===== src/rtl/sim_run_ctrl.sv =====
// sim_run_ctrl: run sequencer for a CPU under test.
// Sequence: clear DMEM, stream-load IMEM then DMEM, pulse CPU reset, then run
// until the trap instruction is seen or the cycle budget expires.
// Optional trace outputs (retired_count, last_pc) are built only when the
// macro SIM_RUN_CTRL_TRACE_EN is defined.
// Handshake: a load word transfers on a rising edge where load_valid and
// load_ready are both 1; load_ready does not depend on load_valid.
module sim_run_ctrl #(
  parameter int          DATA_W     = 32,
  parameter int          ADDR_W     = 10,
  parameter int          IMEM_WORDS = 256,
  parameter int          DMEM_WORDS = 256,
  parameter int          RST_CYCLES = 2,
  parameter int          MAX_CYCLES = 2500,
  parameter int          CNT_W      = 16,
  parameter logic [31:0] TRAP_WORD  = 32'h44000300
) (
  input  logic              clock,
  input  logic              reset,
  input  logic              start,
  input  logic              load_valid,
  input  logic [DATA_W-1:0] load_data,
  output logic              load_ready,
  output logic              mem_we,
  output logic              mem_sel,
  output logic [ADDR_W-1:0] mem_addr,
  output logic [DATA_W-1:0] mem_wdata,
  output logic              cpu_rst,
  input  logic [31:0]       cpu_instr,
  input  logic [31:0]       cpu_pc,
  output logic              busy,
  output logic              done,
  output logic [1:0]        status,
  output logic [CNT_W-1:0]  cycle_count,
  output logic [31:0]       halt_pc
`ifdef SIM_RUN_CTRL_TRACE_EN
  ,
  output logic [CNT_W-1:0]  retired_count,
  output logic [31:0]       last_pc
`endif
);

  typedef enum logic [2:0] {
    S_IDLE    = 3'd0,
    S_CLEAR   = 3'd1,
    S_LOAD_I  = 3'd2,
    S_LOAD_D  = 3'd3,
    S_CPU_RST = 3'd4,
    S_RUN     = 3'd5,
    S_DONE    = 3'd6
  } state_t;

  localparam logic [ADDR_W-1:0] CLR_LAST = ADDR_W'(DMEM_WORDS - 1);
  localparam logic [ADDR_W-1:0] IMEM_LAST = ADDR_W'(IMEM_WORDS - 1);
  localparam logic [ADDR_W-1:0] DMEM_LAST = ADDR_W'(DMEM_WORDS - 1);
  localparam logic [ADDR_W-1:0] RST_LAST = ADDR_W'(RST_CYCLES - 1);
  localparam logic [CNT_W-1:0]  CNT_MAX = '1;
  localparam logic [CNT_W-1:0]  TIMEOUT_AT = CNT_W'(MAX_CYCLES - 1);

  state_t              state_q, state_d;
  logic [ADDR_W-1:0]   idx_q, idx_d;     // word address / reset-cycle index
  logic [CNT_W-1:0]    cnt_q, cnt_d;
  logic [1:0]          status_q, status_d;
  logic [31:0]         halt_pc_q, halt_pc_d;
  logic                loading;

  assign loading = (state_q == S_LOAD_I) || (state_q == S_LOAD_D);

  // Next-state and result-register logic for the run sequence.
  always_comb begin
    state_d   = state_q;
    idx_d     = idx_q;
    cnt_d     = cnt_q;
    status_d  = status_q;
    halt_pc_d = halt_pc_q;
    unique case (state_q)
      S_IDLE, S_DONE: begin
        if (start) begin
          state_d   = S_CLEAR;
          idx_d     = '0;
          cnt_d     = '0;
          status_d  = 2'b00;
          halt_pc_d = '0;
        end
      end
      S_CLEAR: begin
        if (idx_q == CLR_LAST) begin
          state_d = S_LOAD_I;
          idx_d   = '0;
        end else begin
          idx_d = idx_q + 1'b1;
        end
      end
      S_LOAD_I: begin
        if (load_valid) begin
          if (idx_q == IMEM_LAST) begin
            state_d = S_LOAD_D;
            idx_d   = '0;
          end else begin
            idx_d = idx_q + 1'b1;
          end
        end
      end
      S_LOAD_D: begin
        if (load_valid) begin
          if (idx_q == DMEM_LAST) begin
            state_d = S_CPU_RST;
            idx_d   = '0;
          end else begin
            idx_d = idx_q + 1'b1;
          end
        end
      end
      S_CPU_RST: begin
        if (idx_q == RST_LAST) begin
          state_d = S_RUN;
          idx_d   = '0;
        end else begin
          idx_d = idx_q + 1'b1;
        end
      end
      S_RUN: begin
        if (cnt_q != CNT_MAX) cnt_d = cnt_q + 1'b1;
        // A trap in the timeout cycle takes priority over the timeout.
        if (cpu_instr == TRAP_WORD) begin
          halt_pc_d = cpu_pc;
          status_d  = 2'b01;
          state_d   = S_DONE;
        end else if (cnt_q == TIMEOUT_AT) begin
          status_d = 2'b10;
          state_d  = S_DONE;
        end
      end
      default: state_d = S_IDLE;
    endcase
  end

  // State and result registers with synchronous reset.
  always_ff @(posedge clock) begin
    if (reset) begin
      state_q   <= S_IDLE;
      idx_q     <= '0;
      cnt_q     <= '0;
      status_q  <= 2'b00;
      halt_pc_q <= '0;
    end else begin
      state_q   <= state_d;
      idx_q     <= idx_d;
      cnt_q     <= cnt_d;
      status_q  <= status_d;
      halt_pc_q <= halt_pc_d;
    end
  end

  // Memory strobes are blocked while reset is high so an aborted load never writes.
  assign load_ready  = !reset && loading;
  assign mem_we      = !reset && ((state_q == S_CLEAR) || (loading && load_valid));
  assign mem_sel     = (state_q == S_CLEAR) || (state_q == S_LOAD_D);
  assign mem_addr    = ((state_q == S_CLEAR) || loading) ? idx_q : '0;
  assign mem_wdata   = loading ? load_data : '0;
  assign cpu_rst     = (state_q != S_RUN);
  assign busy        = (state_q != S_IDLE) && (state_q != S_DONE);
  assign done        = (state_q == S_DONE);
  assign status      = status_q;
  assign cycle_count = cnt_q;
  assign halt_pc     = halt_pc_q;

`ifdef SIM_RUN_CTRL_TRACE_EN
  logic [CNT_W-1:0] ret_q, ret_d;
  logic [31:0]      last_pc_q, last_pc_d;
  logic             pc_seen_q, pc_seen_d;

  // The first RUN cycle always records a PC; afterwards only PC changes count.
  always_comb begin
    ret_d     = ret_q;
    last_pc_d = last_pc_q;
    pc_seen_d = pc_seen_q;
    if (((state_q == S_IDLE) || (state_q == S_DONE)) && start) begin
      ret_d     = '0;
      last_pc_d = '0;
      pc_seen_d = 1'b0;
    end else if ((state_q == S_RUN) && (!pc_seen_q || (cpu_pc != last_pc_q))) begin
      pc_seen_d = 1'b1;
      last_pc_d = cpu_pc;
      if (ret_q != CNT_MAX) ret_d = ret_q + 1'b1;
    end
  end

  // Trace registers.
  always_ff @(posedge clock) begin
    if (reset) begin
      ret_q     <= '0;
      last_pc_q <= '0;
      pc_seen_q <= 1'b0;
    end else begin
      ret_q     <= ret_d;
      last_pc_q <= last_pc_d;
      pc_seen_q <= pc_seen_d;
    end
  end

  assign retired_count = ret_q;
  assign last_pc       = last_pc_q;
`endif

endmodule

===== config.mk =====
export PLATFORM = asap7
export DESIGN_NAME = sim_run_ctrl
export DESIGN_NICKNAME = d
export VERILOG_FILES = /design/src/rtl/sim_run_ctrl.sv
export SDC_FILE = /design/constraint.sdc
export NUM_CORES = 1
export LEC_CHECK = 0
export BUFFER_PORTS_ARGS = -buffer_cell BUFx2_ASAP7_75t_R
export CAP_MARGIN = 10
export CORE_MARGIN = 1.2
export CORE_UTILIZATION = 40
export CORNER = WC
export DETAILED_ROUTE_END_ITERATION = 7
export GPL_ROUTABILITY_DRIVEN = 0
export GPL_TIMING_DRIVEN = 0
export PLACE_DENSITY_LB_ADDON = 0.05
export SYNTH_ARGS = -nofsm -noshare
export SYNTH_HDL_FRONTEND = slang
export SYNTH_SLANG_ARGS = --single-unit

===== constraint.sdc =====
# times in ps, capacitances in fF
create_clock -name clock -period 550 [get_ports clock]
set_clock_uncertainty 10 [all_clocks]
set_input_delay 137.5 -clock clock [delete_from_list [all_inputs] [get_ports clock]]
set_output_delay 137.5 -clock clock [all_outputs]
set_load 1 [all_outputs]

==> impl_metrics.toml, run 1 <==
[floorplan]
rows = 42
die_w_um = 14.12
fp.dieH_um = 14.12
ios = 198
dieArea_um2 = 199.3
start_util_pct = 41.53
core_um2 = 132.3

[setup_path]
arrival_ps = 393
crit_required_ps = 403
cp-end-kind = "output port"
slowest_stage = "DFFHQNx1"
cp_common_cell = "BUFx2"
crit_type = "reg -> out"
reg2reg_slack_ps = 22
crit_buf_inv = 3
worst_r2r_endpoint = "cycle_count[12]"
r2r_cells = 6
worstPathMaxFanout = 4
timing.rr.start = "cycle_count[2]"
path_cells = "BUFx6f -> NAND2x2 -> AND2x2 -> OA211x2 -> BUFx2 -> BUFx2"
critical_path.top_delay_family = "flip-flops"
slowest_delay_ps = 97
cp-start-kind = "register"

[placement]
dp_hpwl_um = 1252
portBuffers = 196

[synth]
synth_fp_nets = 575
ys_warn_count = 1
ys_ff_latch = 63
synth_cell_types = 33
synth-seq-area-share_pct = 33.44
synth.avg_cell_area_um2 = 0.1157
synth_cells = 475
synth_ff_type = "DFFHQNx1"
synth_area_um2 = 54.94
ys_async_sr_fraction_pct = 0

[global_routing]
busiest_layer = "M2"
globalRouteOverflowTotal = 0
grtUsagem4_pct = 4.555
grt_first_pass_wirelength_um = 2400
grt_pass1_vias = 4864
grt_usage_pct = 9.486
grtUsagem3_pct = 16.76
grt_start_max_net_pins = 12
use_m2_pct = 20.68

[detailed_routing]
vias = 5105
routed_wl_um = 1581
drc_errors = 0
drt_pass1_iterations = 3
vias_per_cell = 6.503
ant_nets = 0
avgRoutedWirePerCell_um = 2.014
drt_iter0_markers = 69

[worst_hold_path]
min_path_type = "in -> reg"
min_delay_path_depth = 3
min_to = "halt_pc[8]"
holdCritStartpoint = "cpu_pc[8]"

[job]
drv_cap = 0

[final_layout]
mostFrequentLayoutCell = "BUFx2"
num_antenna_cells = 0
fin_util_pct = 57.09
layout.nets = 796
final_cell_mix = "239 x BUFx2, 64 x INVx1, 63 x DFFHQNx1"
drive_gt1_share_pct = 45.22
area_growth_pct = 37.45

[timing]
period_share_pct = 98.34
rsz0062_at_grt = "true"
layout_min_cycle_time_ps = 540.8
maxSlewViolCount = 0
hold_viol_final = 0
fmax_ghz = 1.849
slew_headroom_pct = 65.38
tightest_slew_ps = 110.8
fin_tns_setup_ps = 0
finalSetupViolations = 0

[cts]
clk_latency_ps = 92
htree_levels = 3
path_clk_slew_ps = 34
cts_root_buf = "BUFx4"
clk_path_buf_depth = 2
clock_sinks = 63
cts_tree = "done"
cts_made_buffers = 9
ctsHoldBuffers = 0

[outcome]
status = "complete, no violations"

[pwr]
leakagePower_nw = 1070
power_density_mw_per_mm2 = 4380
irDropWorstVdd_mv = 1.722
-- worst reg2reg max path, delay by kind of cell, from the launching register on --
kind	cells	stage delay [ps]
simple gates	6	391
flops	1	109
-- synthesized netlist by cell type (all sizes together), types with 2 or more instances --
master   n  area, um2
OR2      5     0.4957
OR3     14      1.225
AND3    46      4.039
AND4     8     0.8165
AO21    46      4.024
AOI221   2     0.4082
NAND3    3     0.4811
AOI211   3     0.5249
OA21     8     0.8165
AND5     6     0.6998
OR4     12      1.239
BUF     44      3.251
DFFHQN  63      18.37
AND2    11     0.9623
XOR2     3     0.4811
INV     65      2.843
NAND2   47      4.112
AOI21   35      4.082
NOR3     3     0.4811
OA211    9      1.050
XNOR2    2     0.3208
OAI21    8     0.9331
NOR2    20      1.750
OR5      3     0.3645
AO32     6     0.6998
-- kinds of logic (layout without fill, tap and decap cells) --
| group | Yosys count | after routing | synth area share (%) |
|---|---|---|---|
| compound gates | 120 | 120 | 23.67 |
| xor+xnor | 5 | 5 | 1.460 |
| flops | 63 | 63 | 33.44 |
| buf+inv | 109 | 335 | 11.09 |
| simple gates | 178 | 178 | 30.33 |
-- per-layer routing --
layer	part of all wire [%]	routed length [um]
M7	0	0
M3	42	659
M4	11	174
M5	10	166
M6	0	0
M2	37	580
-- power breakdown --
group	switching (W)	internal [W]
logic	0.0000637	0.0000624
registers	0.00000241	0.000111
clock network	0.0000412	0.0000492
-- timing repair --
action | 4_1_cts | 5_1_grt
setup buffers | 2 | 12
resized for setup | 19 | 8
endpoints found under the setup margin | 41 | 35
pin swaps | 0 | 2
gates cloned | 0 | 0
-- worst max path at each step --
stage,from,end,depth (start not counted)
2_1_floorplan,cpu_instr[19],halt_pc[2],8
3_3_place_gp,cpu_instr[19],halt_pc[12],9
3_5_place_dp,cpu_instr[19],halt_pc[9],9
4_1_cts,state_q[1],mem_wdata[18],6
5_1_grt,state_q[0],mem_we,6
6_report,state_q[0],mem_we,6
-- flip-flops by register name, indices dropped and copies added (netlist names) --
name	count
halt_pc	32
status	2
idx_q	10
state_q	3
cycle_count	16
-- area by class of cell --
| class | instances | area, um2 |
|---|---|---|
| well taps | 84 | 2.449 |
| clock inverters | 3 | 0.2479 |
| fillers | 779 | 56.76 |
| clock buffers | 13 | 1.750 |
| flip-flops and latches | 63 | 18.37 |
| plain buffers | 44 | 3.849 |
| inverters | 65 | 2.858 |
| multi-input cells | 303 | 30.59 |
| repair buffers | 210 | 15.40 |
-- through the flow --
stage / std cells / setup slack [ps] / hold slack (ps) / power [W] / instance area [um2]
3_3_place_gp: 755 / -30.30 / 86.32 / 0.0002327 / 71.68
3_5_place_dp: 755 / -32.51 / 86.94 / 0.0002328 / 71.68
2_1_floorplan: 475 / 32.22 / 83.38 / 0.0001975 / 54.94
5_1_grt: 785 / -4.152 / 61.86 / 0.0003414 / 75.51
4_1_cts: 773 / 0.2391 / 65.74 / 0.0003269 / 74.34
6_report: 785 / 9.155 / 68.56 / 0.0003307 / 75.51
No activity file was read; power rests on OpenSTA's default activity.
==> inputs of run 2 (changes only) <==
Settings changed: ABC_AREA set to 1, PLACE_DENSITY set to 0.68, PLACE_DENSITY_LB_ADDON 0.05 to unset.
==> impl_metrics.toml, run 2 <==
[outcome]
status = "complete, no violations"

[placement]
dp_hpwl_um = 1335
dp.cells = 859
pre_cts_ws_ps = -15.54
place_area_um2 = 81.37
portBuffers = 196

[worst_hold_path]
min_path_type = "in -> reg"
min_delay_path_depth = 2

[synth]
synth_fp_nets = 671
synth_top_area_share_pct = 28.53
yosysMostFrequentCell = "INVx1"
synth_cells = 571
ys_ff_latch = 63
synth-xor-area-share_pct = 2.988
synthSimpleGateAreaFrac_pct = 38.96
synth_area_leaders = "DFFHQNx1 29%, AOI21x1 11%, NAND2x1 9.5%"
ys_async_sr_fraction_pct = 0
synth-seq-area-share_pct = 28.53
synth.avg_cell_area_um2 = 0.1128
synth_area_um2 = 64.40
synth_ff_type = "DFFHQNx1"
synthAdderAreaFrac_pct = 0
synth_comb_area_leader = "simple AND/OR/NAND/NOR gates"
ys_warn_count = 1
synth_commonest_cells = "93 x INVx1, 70 x NAND2x1, 68 x NOR2x1, 63 x DFFHQNx1, 59 x AOI21x1"
synth_cell_types = 28
synth_top_cell_by_area = "DFFHQNx1"
synth-compound-area-share_pct = 18.72

[setup_path]
arrival_ps = 384
crit_type = "reg -> out"
cp-start-kind = "register"
worstPathMaxFanout = 10
cp-end-kind = "output port"
path_cells = "BUFx2 -> BUFx3 -> BUFx3 -> AND3x1 -> BUFx2"
slowest_stage = "DFFHQNx1"
slowest_delay_ps = 90
crit_required_ps = 403
r2r_cells = 8

[final_layout]
fin_cells = 883
layout.nets = 886
largest_reg_flops = 32
mostFrequentLayoutCell = "BUFx2"
multi_input_area_um2 = 39.07
num_antenna_cells = 0
drive_gt1_share_pct = 36.79
area_growth_pct = 30.79
final_area_um2 = 84.23
fillerInstances = 891
final_cell_mix = "227 x BUFx2, 92 x INVx1, 70 x NAND2x1"
regArea_um2 = 18.37

[floorplan]
core_um2 = 156.9
die_w_um = 15.09
start_util_pct = 41.04
rows = 46
dieArea_um2 = 227.6
fp.dieH_um = 15.09
ios = 198

[cts]
clk_latency_ps = 91
clock_sinks = 63
path_clk_slew_ps = 34
cts_tree = "done"
ctsHoldBuffers = 0
htree_levels = 3
clk_path_buf_depth = 2
cts_made_buffers = 9
cts_root_buf = "BUFx4"

[pwr]
power_density_mw_per_mm2 = 4278
leakagePower_nw = 1110
irDropWorstVdd_mv = 1.644

[detailed_routing]
ant_nets = 0
vias_per_cell = 6.240
vias = 5510
avgRoutedWirePerCell_um = 1.829
drt_iter0_markers = 96
drc_errors = 0
drt_pass1_iterations = 4
routed_wl_um = 1615

[global_routing]
grt_start_max_net_pins = 19
grt_first_pass_wirelength_um = 2572
grt_pass1_vias = 5381
globalRouteOverflowTotal = 0
grt_usage_pct = 8.688

[timing]
layout_min_cycle_time_ps = 531.7
tightest_slew_ps = 149.7
maxSlewViolCount = 0
rsz0062_at_grt = "false"
fin_ws_ps = 18.26
fmax_ghz = 1.881
hold_viol_final = 0
slew_headroom_pct = 53.21
period_share_pct = 96.68
finalSetupViolations = 0

[job]
drv_cap = 0
run 2: layout make-up:
class	instances	area share [%]
multi-input combinational	379	46.39
sequential	63	21.81
timing repair buffer	206	17.86
inverter	96	5.228
tap	92	3.185
buffer	31	3.150
clock buffer	13	2.077
clock inverter	3	0.2943
run 2: path summary, 6_finish.rpt:
| check | from | end | slack (ps) |
|---|---|---|---|
| setup reg to reg | cycle_count[0] | cycle_count[4] | 38 |
| hold reg to reg | status[1] | status[1] | 85 |
| hold / removal | reset | cycle_count[1] | 72 |
| setup / recovery | state_q[2] | mem_wdata[29] | 18 |
run 2: kinds of logic (layout without fill, tap and decap cells):
kind of cell | Yosys count | count (layout)
XOR/XNOR | 12 | 12
AO/OA/AOI/OAI | 105 | 105
flip-flops | 63 | 63
AND/OR/NAND/NOR | 262 | 262
buffers and inverters | 129 | 349
run 2: metrics by stage:
stage | hold slack (ps) | setup TNS (ps) | total power [W] | utilization, %
floorplan | 85.77 | 0 | 0.0002248 | -
global placement | 82.92 | -12.81 | 0.0002649 | 51.85
detailed placement | 84.32 | -15.54 | 0.0002659 | 51.85
CTS | 69.04 | 0 | 0.0003576 | 53.44
global route | 65.64 | 0 | 0.0003733 | 53.67
finish | 71.61 | 0 | 0.0003603 | 53.67
run 2: repair_timing:
action	CTS	global route
pin swaps	1	3
resized for setup	10	7
setup buffers	6	4
setup endpoints to repair	12	50
run 2: power by group:
part / switching (W) / internal, W / leakage [nW]
logic: 0.0000912 / 0.0000650 / 916
registers: 0.00000166 / 0.000111 / 158
clock network: 0.0000412 / 0.0000492 / 35.7
run 2: critical path, delay by kind of cell (launching register included):
family                 cells  cell delay [ps]
AND/OR/NAND/NOR            1               42
buffers and inverters      4              160
flip-flops                 1               90
run 2: routing by layer:
metal	vias to the layer above	GRT usage [%]	wire length, um
M1	2260	-	-
M2	2776	17.71	598
M3	335	17.43	763
M4	139	3.831	139
M5	0	3.361	114
M6	0	0	0
M7	-	0	0
==> inputs of run 3 (changes only) <==
Settings changed: PLACE_DENSITY 0.68 to 0.77, SLEW_MARGIN set to 20.
==> impl_metrics.toml, run 3 (synthesized netlist as in run 2, its figures left out) <==
[outcome]
status = "complete, no violations"

[pwr]
irDropWorstVdd_mv = 1.974
seq_power_share_pct = 32.5
clkPwrFrac_pct = 23.4
internal_power_w = 0.0002161
p_comb_share_pct = 44.1
leakagePower_nw = 1101
swShare_pct = 37.57
total_power_w = 0.0003478
power_density_mw_per_mm2 = 4152
p_sw_w = 0.0001307

[placement]
dp.cells = 859
dp_hpwl_um = 1296
portBuffers = 196

[global_routing]
grt_start_max_net_pins = 19
grt_pass1_vias = 5319
grt_first_pass_wirelength_um = 2504
grt_usage_pct = 8.530
globalRouteOverflowTotal = 0

[final_layout]
final_cell_mix = "227 x BUFx2, 91 x INVx1, 70 x NAND2x1"
largest_reg_flops = 32
fin_util_pct = 53.38
area_growth_pct = 30.09
num_antenna_cells = 0
layout.nets = 883
mostFrequentLayoutCell = "BUFx2"
fillerInstances = 901
fin_cells = 880
drive_gt1_share_pct = 36.68

[cts]
cts_tree = "done"
clk_latency_ps = 91
ctsHoldBuffers = 0
cts_root_buf = "BUFx4"
htree_levels = 3
cts_made_buffers = 9
path_clk_slew_ps = 33
clock_sinks = 63
clk_path_buf_depth = 2

[setup_path]
worstPathMaxFanout = 10
cp-end-kind = "output port"
crit_required_ps = 403
arrival_ps = 381
cp-start-kind = "register"
crit_type = "reg -> out"

[timing]
hold_viol_final = 0
maxSlewViolCount = 0
finalSetupViolations = 0
slew_headroom_pct = 33.30
fmax_ghz = 1.891
rsz0062_at_grt = "false"
tightest_slew_ps = 213.4
fin_tns_setup_ps = 0
layout_min_cycle_time_ps = 528.8
period_share_pct = 96.15

[floorplan]
start_util_pct = 41.04
rows = 46
core_um2 = 156.9
dieArea_um2 = 227.6
ios = 198
die_w_um = 15.09
fp.dieH_um = 15.09

[detailed_routing]
drt_iter0_markers = 133
avgRoutedWirePerCell_um = 1.810
vias = 5476
drt_pass1_iterations = 4
ant_nets = 0
vias_per_cell = 6.223
routed_wl_um = 1593
drc_errors = 0

[job]
drv_cap = 0

[worst_hold_path]
min_path_type = "in -> reg"
[run 3: cell types whose count changed in the layout (fill, tap and decap cells not counted)]
cell,before,now
INVx3,2,0
BUFx10,1,2
BUFx3,7,6
INVx2,2,3
BUFx24,1,0
INVx1,92,91
[run 3: power groups by stage]
stage | clock [W] | sequential, W | combinational, W
CTS | 0.0000825 | 0.000113 | 0.000151
global route | 0.0000861 | 0.000113 | 0.000161
finish | 0.0000813 | 0.000113 | 0.000154
detailed placement | 0 | 0.000117 | 0.000148
global placement | 0 | 0.000117 | 0.000148
floorplan | 0 | 0.000117 | 0.000108
[run 3: final cells by class]
| type | count | area, um2 | share of cell area, % |
|---|---|---|---|
| inverter | 96 | 4.418 | 5.273 |
| clock buffer | 15 | 1.662 | 1.984 |
| tap | 92 | 2.683 | 3.202 |
| timing repair buffer | 203 | 14.81 | 17.68 |
| sequential | 63 | 18.37 | 21.93 |
| clock inverter | 1 | 0.1021 | 0.1218 |
| multi-input combinational | 379 | 39.07 | 46.64 |
| buffer | 31 | 2.654 | 3.167 |
[run 3: path summary, 6_finish.rpt]
| check | startpoint | cells past startpoint | end | slack, ps |
|---|---|---|---|---|
| worst max-delay path | state_q[2] | 5 | mem_wdata[17] | 21 |
| worst min-delay path | reset | 2 | cycle_count[1] | 68 |
| worst max register to register | state_q[0] | 8 | idx_q[7] | 26 |
| worst min register to register | status[1] | 3 | status[1] | 83 |
[run 3: layer usage]
metal / track usage [%] / wire [um] / vias to the layer above
M7: 0 / 0 / -
M6: 0 / 0 / 0
M5: 4.138 / 143 / 0
M4: 4.021 / 164 / 133
M3: 15.74 / 690 / 347
M2: 18.01 / 595 / 2742
M1: - / - / 2254
[run 3: timing repair]
| item | 4_1_cts | 5_1_grt |
|---|---|---|
| setup buffers | 4 | 3 |
| resized for setup | 10 | 8 |
| endpoints found under the setup margin | 12 | 51 |
| pin swaps | 1 | 2 |
[run 3: metrics by stage]
stage | setup WS [ps] | hold WS, ps | area [um2]
after CTS | 2.529 | 66.19 | 83.49
final | 21.19 | 68.48 | 83.78
after floorplan | 71.89 | 85.77 | 64.40
after global placement | -12.75 | 82.65 | 81.37
after global routing | 0.7802 | 63.82 | 83.78
after detailed placement | -14.73 | 82.85 | 81.37
[run 3: critical path, stage by stage (launching register included)]
cell,delay (ps)
DFFHQNx1,89
BUFx2,41
BUFx3,43
BUFx4f,42
AND3x1,43
BUFx2,31
